[src/rtl/uart_rx_os16.sv]
// ---------------------------------------------------------------------------
// uart_rx_os16
//
// Serial-debug receive front end. Deserialises UART frames arriving on rxd
// into bytes for the debug command processor. The block runs on the
// 16x-baud clock, so one clk is 1/OVERSAMPLE of a bit period. Each received
// byte is offered on a valid/ready handshake through a 1-entry holding
// register.
//
// Optional feature macro: UART_RX_PARITY_EN
//   undefined : 8N1 frames, no parity state, par_err tied low
//   defined   : 8E1 frames, even parity over data + parity bit
//
// Parameters
//   OVERSAMPLE   clk cycles per bit (even, >= 4)
//   DATA_BITS    data bits per frame, LSB first
//   SYNC_STAGES  rxd synchroniser depth (>= 2)
//
// Ports
//   clk        in   16x-baud clock, rising edge
//   rst        in   synchronous reset, active-high
//   rxd        in   asynchronous serial line, idle high
//   d_rx       out  received byte, stable while vld_rx is high
//   vld_rx     out  byte available
//   rdy_rx     in   consumer accepts when vld_rx & rdy_rx
//   frame_err  out  1-cycle pulse, stop bit sampled low
//   ovr_err    out  1-cycle pulse, byte completed while holding reg full
//   par_err    out  1-cycle pulse, parity mismatch
// ---------------------------------------------------------------------------
module uart_rx_os16 #(
    parameter int OVERSAMPLE  = 16,
    parameter int DATA_BITS   = 8,
    parameter int SYNC_STAGES = 2
) (
    input  logic                 clk,
    input  logic                 rst,
    input  logic                 rxd,
    output logic [DATA_BITS-1:0] d_rx,
    output logic                 vld_rx,
    input  logic                 rdy_rx,
    output logic                 frame_err,
    output logic                 ovr_err,
    output logic                 par_err
);

    localparam int CNT_W = $clog2(OVERSAMPLE);
    localparam int BIT_W = (DATA_BITS > 1) ? $clog2(DATA_BITS) : 1;

    // The start bit is re-checked halfway through; every later bit is
    // sampled a full bit period after the previous sample, which lands
    // each sample near the middle of its bit.
    localparam logic [CNT_W-1:0] CNT_HALF = CNT_W'(OVERSAMPLE / 2 - 1);
    localparam logic [CNT_W-1:0] CNT_LAST = CNT_W'(OVERSAMPLE - 1);
    localparam logic [BIT_W-1:0] BIT_LAST = BIT_W'(DATA_BITS - 1);

    localparam logic [2:0] IDLE   = 3'd0;
    localparam logic [2:0] START  = 3'd1;
    localparam logic [2:0] DATA   = 3'd2;
`ifdef UART_RX_PARITY_EN
    localparam logic [2:0] PARITY = 3'd3;
`endif
    localparam logic [2:0] STOP   = 3'd4;

    logic [SYNC_STAGES-1:0] sync;
    logic                   rxs;
    logic [2:0]             state;
    logic [CNT_W-1:0]       cnt;
    logic [BIT_W-1:0]       bit_idx;
    logic [DATA_BITS-1:0]   shreg;

    assign rxs = sync[SYNC_STAGES-1];

`ifdef UART_RX_PARITY_EN
    logic par_bit;
    logic par_err_q;
    logic par_ok;

    // Even parity: data bits plus the parity bit must XOR to zero.
    assign par_ok  = ~(^{shreg, par_bit});
    assign par_err = par_err_q;
`else
    assign par_err = 1'b0;
`endif

    // Synchroniser, frame FSM, holding register and error pulses. Error
    // outputs default low every cycle so each one is a single-cycle pulse.
    // The holding register is cleared on accept, but a byte completing on
    // the same edge overrides that so back-to-back traffic is not lost.
    always_ff @(posedge clk) begin
        if (rst) begin
            sync      <= '1;
            state     <= IDLE;
            cnt       <= '0;
            bit_idx   <= '0;
            shreg     <= '0;
            d_rx      <= '0;
            vld_rx    <= 1'b0;
            frame_err <= 1'b0;
            ovr_err   <= 1'b0;
`ifdef UART_RX_PARITY_EN
            par_bit   <= 1'b0;
            par_err_q <= 1'b0;
`endif
        end else begin
            sync      <= {sync[SYNC_STAGES-2:0], rxd};
            frame_err <= 1'b0;
            ovr_err   <= 1'b0;
`ifdef UART_RX_PARITY_EN
            par_err_q <= 1'b0;
`endif
            if (vld_rx && rdy_rx) begin
                vld_rx <= 1'b0;
            end

            case (state)
                IDLE: begin
                    if (!rxs) begin
                        state <= START;
                        cnt   <= '0;
                    end
                end

                START: begin
                    if (cnt == CNT_HALF) begin
                        cnt <= '0;
                        // A line that is high again mid start bit was a glitch.
                        if (!rxs) begin
                            state   <= DATA;
                            bit_idx <= '0;
                        end else begin
                            state <= IDLE;
                        end
                    end else begin
                        cnt <= cnt + 1'b1;
                    end
                end

                DATA: begin
                    if (cnt == CNT_LAST) begin
                        cnt   <= '0;
                        // LSB arrives first, so shifting in from the top
                        // leaves bit 0 in the LSB after the last data bit.
                        shreg <= {rxs, shreg[DATA_BITS-1:1]};
                        if (bit_idx == BIT_LAST) begin
`ifdef UART_RX_PARITY_EN
                            state <= PARITY;
`else
                            state <= STOP;
`endif
                        end else begin
                            bit_idx <= bit_idx + 1'b1;
                        end
                    end else begin
                        cnt <= cnt + 1'b1;
                    end
                end

`ifdef UART_RX_PARITY_EN
                PARITY: begin
                    if (cnt == CNT_LAST) begin
                        cnt     <= '0;
                        par_bit <= rxs;
                        state   <= STOP;
                    end else begin
                        cnt <= cnt + 1'b1;
                    end
                end
`endif

                STOP: begin
                    if (cnt == CNT_LAST) begin
                        cnt   <= '0;
                        // Leaving mid stop bit keeps the receiver ready for a
                        // start edge that follows a single stop bit directly.
                        state <= IDLE;
                        if (!rxs) begin
                            frame_err <= 1'b1;
`ifdef UART_RX_PARITY_EN
                        end else if (!par_ok) begin
                            par_err_q <= 1'b1;
`endif
                        end else if (vld_rx && !rdy_rx) begin
                            ovr_err <= 1'b1;
                        end else begin
                            d_rx   <= shreg;
                            vld_rx <= 1'b1;
                        end
                    end else begin
                        cnt <= cnt + 1'b1;
                    end
                end

                default: begin
                    state <= IDLE;
                    cnt   <= '0;
                end
            endcase
        end
    end

endmodule

[config.mk]
export PLATFORM = asap7
export DESIGN_NAME = uart_rx_os16
export DESIGN_NICKNAME = d
export VERILOG_FILES = /design/src/rtl/uart_rx_os16.sv
export SDC_FILE = /design/constraint.sdc
export NUM_CORES = 1
export LEC_CHECK = 0
export ABC_AREA = 1
export BUFFER_PORTS_ARGS = -buffer_cell BUFx3_ASAP7_75t_R
export CAP_MARGIN = 20
export CORE_MARGIN = 1
export CORE_UTILIZATION = 60
export CORNER = BC
export CTS_BUF_LIST = BUFx8_ASAP7_75t_R
export CTS_CLUSTER_SIZE = 40
export DETAILED_ROUTE_END_ITERATION = 10
export GPL_TIMING_DRIVEN = 0
export PLACE_DENSITY = 0.86
export SLEW_MARGIN = 10
export SYNTH_ARGS = -nofsm -noshare
export SYNTH_HDL_FRONTEND = slang
export SYNTH_SLANG_ARGS = --single-unit
[constraint.sdc]
# times in ps, capacitances in fF
create_clock -name clk -period 230 [get_ports clk]
set_input_delay 46 -clock clk [delete_from_list [all_inputs] [get_ports clk]]
set_output_delay 46 -clock clk [all_outputs]
set_load 5 [all_outputs]
==> results of run 1 <==
## registers in the layout (all words and copies together), names as in the netlist
name and count:
bit_idx 3, cnt 4, d_rx 8, frame_err 1
ovr_err 1, shreg 8, state 3, sync 2
vld_rx 1
## metal layers
layer / track usage / vias to the layer above / share of wire
M5: 0.0106 / 0 / 0.013
M2: 0.136 / 804 / 0.39
M7: 0 / - / 0
M6: 0 / 0 / 0
M4: 0.0310 / 10 / 0.072
M3: 0.159 / 53 / 0.52
M1: - / 644 / -
## per-stage QoR
stage                     power, mW  cell area (sq um)  hold slack (ps)  cells
after global placement        0.288               27.6             31.0    250
after CTS                     0.476               28.8             25.3    257
after global routing          0.483               28.8             24.3    257
after detailed placement      0.289               27.6             31.5    250
after floorplan               0.282               25.2             30.4    191
final                         0.474               28.8             24.9    257
## layout make-up
type                       instances  area [sq um]
sequential                        31          9.04
clock inverter                     1        0.0583
tie                                1        0.0437
timing repair buffer              13          1.14
tap                               46          1.34
multi-input combinational        113          13.6
fill                             192          11.2
clock buffer                       6          1.05
inverter                          38          1.78
buffer                             8         0.729
## critical path, delay by kind of cell (launching register included)
kind / cells / cell delay (ps)
AND/OR/NAND/NOR: 6 / 107
flip-flops: 1 / 53
AO/OA/AOI/OAI: 1 / 10
## worst max path at each step
stage	startpoint	end
finish	state[0]	state[1]
global route	state[0]	state[2]
CTS	state[0]	state[1]
detailed placement	cnt[0]	shreg[6]
global placement	cnt[0]	shreg[6]
floorplan	cnt[0]	shreg[6]
## kinds of logic after synthesis
logic type,share of synthesized area
AND/OR/NAND/NOR,0.287
XOR/XNOR,0.00637
flip-flops,0.359
AO/OA/AOI/OAI,0.246
buffers and inverters,0.0997
other,0.00174
## synthesized netlist by cell type
library cell and n:
AND3x1 3, AND5x1 1, AO21x1 4, AOI21x1 28, BUFx2 6, BUFx6f 2, DFFHQNx1 31, INVx1 34
INVx2 1, INVx3 2, INVx4 1, NAND2x1 13, NAND2x2 1, NAND3x1 16, NAND3x2 1, NOR2x1 11
NOR2x2 6, NOR3x1 3, NOR3x2 1, OA21x2 9, OAI21x1 13, OAI22x1 1, OR2x2 1, TIELOx1 1
XNOR2x2 1
## power breakdown
| part | total [mW] | switching, mW | internal, mW |
|---|---|---|---|
| Sequential | 0.218 | 0.00736 | 0.210 |
| Clock | 0.191 | 0.0716 | 0.119 |
| Combinational | 0.0658 | 0.0462 | 0.0196 |
## layout by cell type (no fill, tap or decap), drive strengths merged
master	Yosys	final
NOR3	4	4
OAI22	1	1
AND3	3	3
AOI21	28	28
NAND3	17	17
AO21	4	4
XNOR2	1	1
NAND2	14	14
OA21	9	9
OAI21	13	13
NOR2	17	17
OR2	1	1
DFFHQN	31	31
AND5	1	1
BUF	8	27
TIELO	1	1
INV	38	39
==> run summary, run 1 <==
CP Data Required Time = 254 ps
Yosys top cell by area = DFFHQNx1
Max-slew violations = 0
Max-cap violation count = 0
Number of buffers inserted during clock tree synthesis = 5
Largest net degree at the start of global routing = 11
Setup ws final = 47.7 ps
CP peak stage delay = 53 ps
CTS Hold Buffers Added = 0
Setup CP Type = flop to flop
Tmin final = 182 ps
Critical-path cell list = NAND2x1 -> NOR2x2 -> NAND2x1 -> NAND2x1 -> NOR2x2 -> NAND3x1 -> AOI21x1
DP HPWL = 298 um
Initial Util = 0.631
Worst vdd ir = 6.53 mV
Vias after detailed routing = 1,511
Worst slack, placed = 45.8 ps
Mapped Area = 25.2 sq um
Clock Tree Buf Depth = 2
M2 WL = 145 um
Worst path most repeated cell = NAND2x1
DR WL/cell = 1.46 um
HP Start = rxd
DRT antenna net count = 0
Final core utilization = 0.720
CTS tree = done
First-pass GRT wire length = 618 um
Most area-consuming cells after synthesis = DFFHQNx1 (36%), AOI21x1 (13%), NAND3x1 (10%), OAI21x1 (6.0%), INVx1 (5.9%)
Share of layout cells above drive strength 1 = 0.246
Type of the most critical hold path = primary input to flop
R2r startpoint = state[0]
Reg clk slew, reported paths = 10 ps
Grt total ovfl = 0
RSZ-0062 raised after global routing = false
R2R depth = 7
Top-area cell type share of the netlist area = 0.359
# rows = 23
Power Density = 16,500 nW/um^2
Chip Height = 8.48 um
Post-CTS resize count = 0
Chip Width = 8.48 um
Final wirelength = 374 um
GRT Util Overall = 0.0698
RR Endpoint = state[1]
Vias per cell = 5.88
Port Buffer Count = 13
DRC violations left = 0
Iteration-0 DRC Markers = 6
CP max-delay cell = DFFHQNx1
P&R area growth vs syn = 14.3%
Worst Setup End Kind = flop
Sequential cell area fraction in the yosys report = 0.359
CTS sink cnt = 31
Part of the cycle the worst path needs = 0.792
Fin nets = 215
LEAKAGE = 17.8 nW
Syn avg cell area = 0.132 sq um
H-tree depth = 2
Status = complete, no violations
Die Area = 71.8 sq um
Hold EP = sync[0]
Reg2Reg Setup Slack = 48 ps
Routed wl M4 = 27 um
Fmax = 5.49 GHz
Number of global-route vias before repair = 1,492
I/O pin count = 16
Synth Net Count = 195
Crit path launch type = flop
Tightest Pin Transition = 74.3 ps
First-pass DRT Iterations = 3
Hold path depth = 2
Fin Setup TNS = 0 ps
Final hold vios = 0
Syn Inst Count = 191
Routed wl M3 = 196 um
Crit-path max FO = 4
Worst-Skew Late Latency = 35 ps
Distinct cells, synth = 25
Clock root buffer = BUFx8
Max_slew headroom = 0.768
Ant diodes = 0
Arr. time, crit path = 206 ps
Core Footprint = 39.9 sq um
Post-Route Skew = 1.28 ps
Routability Congestion = 0.495
Postcts setup bufs = 0
Setup violations, final = 0
Flops & latches, synth = 31
Yosys warns = 1
Note: power is estimated with default switching activity, not from simulation.
==> run 2: changes to the inputs <==
Settings changed: CORE_UTILIZATION 60 to 55, PLACE_DENSITY 0.86 to 0.83.
Clock period 230 ps to 160 ps, I/O delays scaled along.
==> run summary, run 2 (synthesized netlist as in run 1, its figures left out) <==
Arr. time, crit path = 190 ps (-16 ps)
CP max-delay cell = DFFHQNx2
Share of layout cells above drive strength 1 = 0.429 (+0.183)
Largest net degree at the start of global routing = 11 (unchanged)
Clock root buffer = BUFx8
Ant diodes = 0 (unchanged)
Setup violations, final = 8 (+8)
Status = complete, but fails checks
Post-Route Skew = 1.47 ps (+0.190 ps)
First-pass GRT wire length = 744 um (+20%)
LEAKAGE = 22.9 nW (+29%)
Chip Width = 8.76 um (+3.4%)
Max-slew violations = 0 (unchanged)
Number of global-route vias before repair = 1,671 (+12%)
Crit-path max FO = 4 (unchanged)
R2R depth = 7 (unchanged)
P&R area growth vs syn = 31.8%
Port Buffer Count = 13 (unchanged)
Core Footprint = 43.4 sq um (+8.7%)
Clock Tree Buf Depth = 2 (unchanged)
I/O pin count = 16 (unchanged)
Worst vdd ir = 6.65 mV (+1.7%)
Chip Height = 8.76 um (+3.4%)
Fin Setup TNS = -35.5 ps (-35.5 ps)
Vias per cell = 5.96 (+1.4%)
CP peak stage delay = 58 ps (+5 ps)
Top flop regs = d_rx: 8 flops, shreg: 8 flops, cnt: 4 flops
DR WL/cell = 1.53 um (+5.2%)
Critical Path Start = state[0]
Worst Setup End Kind = flop
M2 GRT Util = 0.160 (+0.0242)
Violated checks = setup timing
Vias after detailed routing = 1,675 (+11%)
H-tree depth = 2 (unchanged)
Type of the most critical hold path = primary input to flop
Fin nets = 236 (+9.8%)
M2 WL = 170 um (+17%)
Routed wl M3 = 221 um (+13%)
GRT Util Overall = 0.0757 (+0.00585)
Routability Congestion = 0.512 (+3.5%)
Part of the cycle the worst path needs = 1.04 (+0.248)
Reg clk slew, reported paths = 11 ps (about the same)
Grt peak-use layer = M2
RR Endpoint = state[0]
Number of buffers inserted during clock tree synthesis = 5 (unchanged)
Worst slack, placed = -22.7 ps (-68.5 ps)
CTS tree = done
Grt total ovfl = 0 (unchanged)
CP Data Required Time = 184 ps (-70 ps)
Fmax = 6.01 GHz (+9.5%)
Commonest non-fill, non-tap cells in the layout = INVx1 (31), AOI21x1 (28), BUFx3 (28)
Placed cells = 252 (+0.80%)
Final hold slack = 9.91 ps (-15.0 ps)
GR Util M4 = 0.0284 (-0.00255)
First-pass DRT Iterations = 3 (unchanged)
Power Density = 22,800 nW/um^2 (+39%)
Crit path launch type = flop
Setup CP Type = flop to flop
DRT antenna net count = 0 (unchanged)
R2r startpoint = state[0]
Routed wl M4 = 29 um (+7.4%)
Iteration-0 DRC Markers = 5 (-1)
Commonest non-fill, non-tap cell in the layout = INVx1
Layout fillers = 172 (-10%)
Final wirelength = 430 um (+15%)
CP Buf/Inv Count = 0 (unchanged)
Setup ws final = -6.48 ps (-54.2 ps)
Max_slew headroom = 0.771 (+0.00363)
Initial Util = 0.580 (-0.0507)
Final Non-Filler Cells = 281 (+9.3%)
CTS sink cnt = 31 (unchanged)
Max-cap violation count = 0 (unchanged)
Tmin final = 166 ps (-15.8 ps)
Sequential cell area = 9.13 sq um (+0.97%)
Multi-input logic area = 15.4 sq um (+13%)
DRC violations left = 0 (unchanged)
Hold EP = sync[0]
DP HPWL = 313 um (+5.0%)
Tightest Pin Transition = 73.2 ps (-1.16 ps)
Hold path depth = 2 (unchanged)
Worst-Skew Late Latency = 35 ps (about the same)
RSZ-0062 raised after global routing = true
Die Area = 76.8 sq um (+6.9%)
HP Start = rxd
Final hold vios = 0 (unchanged)
Crit-path leading delay family = simple AND/OR/NAND/NOR gates
# rows = 24 (+4.3%)
Critical-path cell list = NAND2x2 -> NOR2x2 -> NAND2x1 -> NAND2x1 -> NOR2x2 -> NAND3x1 -> AOI21x1
Reg2Reg Setup Slack = -6 ps (-54 ps)
M3 Use GR = 0.158 (-0.000495)
==> run 2: cell types whose count changed in the layout (fill, tap and decap cells not counted), moves of 2 or more <==
cell and change:
NAND3x2 +10, NAND2x2 +4, BUFx6f +6, DFFHQNx1 -6
NOR2x2 +2, BUFx3 +15, DFFHQNx2 +6, NAND2x1 -4
INVx1 -3, NAND3x1 -10, NOR2x1 -2, INVx4 +2
==> run 2: per-layer routing <==
metal	vias to the layer above	share of wire
M5	0	0.021
M7	-	0
M1	676	-
M2	923	0.40
M6	0	0
M3	64	0.51
M4	12	0.067
==> run 2: final cells by class <==
type,instances,share of cell area
Buffer,8,0.0220
Timing Repair Buffer,34,0.100
Clock inverter,1,0.00264
Inverter,38,0.0563
Tie cell,1,0.00132
Tap cell,48,0.0422
Multi-Input combinational cell,113,0.463
Clock buffer,7,0.0369
Sequential cell,31,0.275
==> run 2: timing repair <==
action	4_1_cts	5_1_grt
gates cloned	1	0
hold buffers	0	0
endpoints found under the hold margin	0	0
setup endpoints to repair	27	22
pin swaps	10	8
setup buffers	17	3
resized for setup	13	7
==> run 2: how the worst max path moves through the flow <==
stage / end / slack (ps) / depth (start not counted)
floorplan: shreg[6] / -11 / 6
detailed placement: d_rx[6] / -23 / 6
global placement: shreg[6] / -19 / 6
finish: state[0] / -6 / 7
CTS: state[1] / -4 / 7
global route: state[0] / -10 / 7
==> run 2: stage by stage <==
| step | area [sq um] | power, mW | util |
|---|---|---|---|
| finish | 33.2 | 0.758 | 0.764 |
| global route | 33.2 | 0.771 | 0.764 |
| CTS | 32.5 | 0.755 | 0.749 |
| detailed placement | 28.7 | 0.420 | 0.661 |
| global placement | 28.7 | 0.418 | 0.661 |
| floorplan | 26.1 | 0.410 | - |
==> run 2: report_power, final <==
group	switching [mW]	total, mW	internal, mW
logic	0.0783	0.129	0.0512
registers	0.0113	0.315	0.303
clock network	0.113	0.313	0.201
==> run 3: changes to the inputs <==
Settings changed: CORE_MARGIN 1 to 1.2.
==> run summary, run 3 (synthesized netlist as in run 1, its figures left out) <==
Status = complete, but fails checks
Violated checks = setup timing
First-pass DRT Iterations = 2 (-1)
GRT Util Overall = 0.0682 (-0.00749)
Tmin final = 170 ps (+3.25 ps)
H-tree depth = 2 (unchanged)
Vias after detailed routing = 1,681 (+0.36%)
Chip Width = 9.16 um (+4.6%)
Max-slew violations = 0 (unchanged)
Power Density = 23,300 nW/um^2 (+1.8%)
I/O pin count = 16 (unchanged)
Commonest non-fill, non-tap cells in the layout = INVx1 (31), AOI21x1 (28), BUFx3 (28)
Commonest non-fill, non-tap cell in the layout = INVx1
Grt total ovfl = 0 (unchanged)
Crit-path leading delay family = simple AND/OR/NAND/NOR gates
Clock Tree Buf Depth = 2 (unchanged)
Setup CP Type = flop to flop
Setup ws final = -9.73 ps (-3.25 ps)
CP peak stage delay = 58 ps (about the same)
Fmax = 5.89 GHz (-1.9%)
Ant diodes = 0 (unchanged)
CTS Hold Buffers Added = 0 (unchanged)
Worst-Skew Late Latency = 36 ps (about the same)
Clock root buffer = BUFx8
Final Non-Filler Cells = 280 (-0.36%)
Reg clk slew, reported paths = 11 ps (about the same)
Initial Util = 0.580 (unchanged)
DP HPWL = 315 um (+0.48%)
Max-cap violation count = 0 (unchanged)
DRC violations left = 0 (unchanged)
Iteration-0 DRC Markers = 8 (+3)
Number of buffers inserted during clock tree synthesis = 5 (unchanged)
Routability Congestion = 0.504 (-1.6%)
Crit path launch type = flop
Final wirelength = 454 um (+5.6%)
Pwr Total = 0.761 mW (+0.41%)
First-pass GRT wire length = 750 um (+0.81%)
Type of the most critical hold path = primary input to flop
RSZ-0062 raised after global routing = true
CP Buf/Inv Count = 1 (+1)
Vias per cell = 6.00 (+0.72%)
CP max-delay cell = DFFHQNx2
CTS tree = done
# rows = 24 (unchanged)
Critical-path cell list = NAND2x2 -> NOR2x2 -> NAND2x2 -> BUFx6f -> AO21x1 -> AND3x1
Max_slew headroom = 0.601 (-0.170)
LEAKAGE = 22.3 nW (-2.5%)
Setup violations, final = 25 (+17)
Die Area = 84.0 sq um (+9.3%)
Worst path most repeated cell = NAND2x2
Worst vdd ir = 5.30 mV (-20%)
Fin nets = 235 (-0.42%)
Arr. time, crit path = 198 ps (+7 ps)
Core Footprint = 43.4 sq um (unchanged)
Part of the cycle the worst path needs = 1.06 (+0.0203)
CTS sink cnt = 31 (unchanged)
Number of global-route vias before repair = 1,609 (-3.7%)
Post-Route Skew = 1.59 ps (+0.119 ps)
DR WL/cell = 1.62 um (+6.0%)
P&R area growth vs syn = 30.0%
Final hold vios = 0 (unchanged)
DRT antenna net count = 0 (unchanged)
Crit-path max FO = 4 (unchanged)
Tightest Pin Transition = 128 ps (+54.5 ps)
Placed cells = 252 (unchanged)
Largest net degree at the start of global routing = 11 (unchanged)
Worst Setup End Kind = flop
Port Buffer Count = 13 (unchanged)
Chip Height = 9.16 um (+4.6%)
CP Data Required Time = 188 ps (+4 ps)
Top flop regs = d_rx: 8 flops, shreg: 8 flops, cnt: 4 flops
Share of layout cells above drive strength 1 = 0.418 (-0.0111)
==> run 3: power by group <==
part           internal (mW)  switching, mW
logic                 0.0516         0.0806
registers              0.303         0.0111
clock network          0.201          0.113
==> run 3: final cells by class <==
type                            instances  area, sq um
Multi-Input combinational cell        113         15.2
Inverter                               38         1.85
Buffer                                  8        0.729
Timing Repair Buffer                   33         3.11
Tap cell                               48         1.40
Sequential cell                        31         9.11
Tie cell                                1       0.0437
Fill cell                             178         10.7
Clock buffer                            7         1.22
Clock inverter                          1       0.0875
==> run 3: final timing paths <==
path	slack (ps)	from	to	cells after the start
worst max register to register	-10	state[0]	cnt[2]	6
worst max-delay path	-10	state[0]	cnt[2]	6
worst min-delay path	10	rxd	sync[0]	2
worst min register to register	31	sync[0]	sync[1]	1
==> run 3: timing repair <==
action                                  CTS  global route
endpoints found under the setup margin   27            28
pin swaps                                 8            12
gates cloned                              1             1
setup buffers                            13             5
gates resized for setup                  11             6
==> run 3: stage by stage <==
step | setup WS [ps] | setup TNS, ps | hold slack (ps) | instance area, sq um | util
final | -9.73 | -150 | 9.80 | 32.7 | 0.754
after detailed placement | -23.0 | -346 | 31.0 | 28.7 | 0.661
after CTS | -7.35 | -57.8 | 9.83 | 31.8 | 0.734
after floorplan | -11.2 | -104 | 30.4 | 26.1 | -
after global placement | -18.7 | -248 | 31.0 | 28.7 | 0.661
after global routing | -12.4 | -262 | 9.00 | 32.7 | 0.754
==> run 3: layer usage <==
layer	routed length, um	vias to the layer above	track usage
M3	243	86	0.144
M7	0	-	0
M1	-	677	-
M2	168	904	0.142
M4	34	14	0.0252
M6	0	0	0
M5	8	0	0.0173
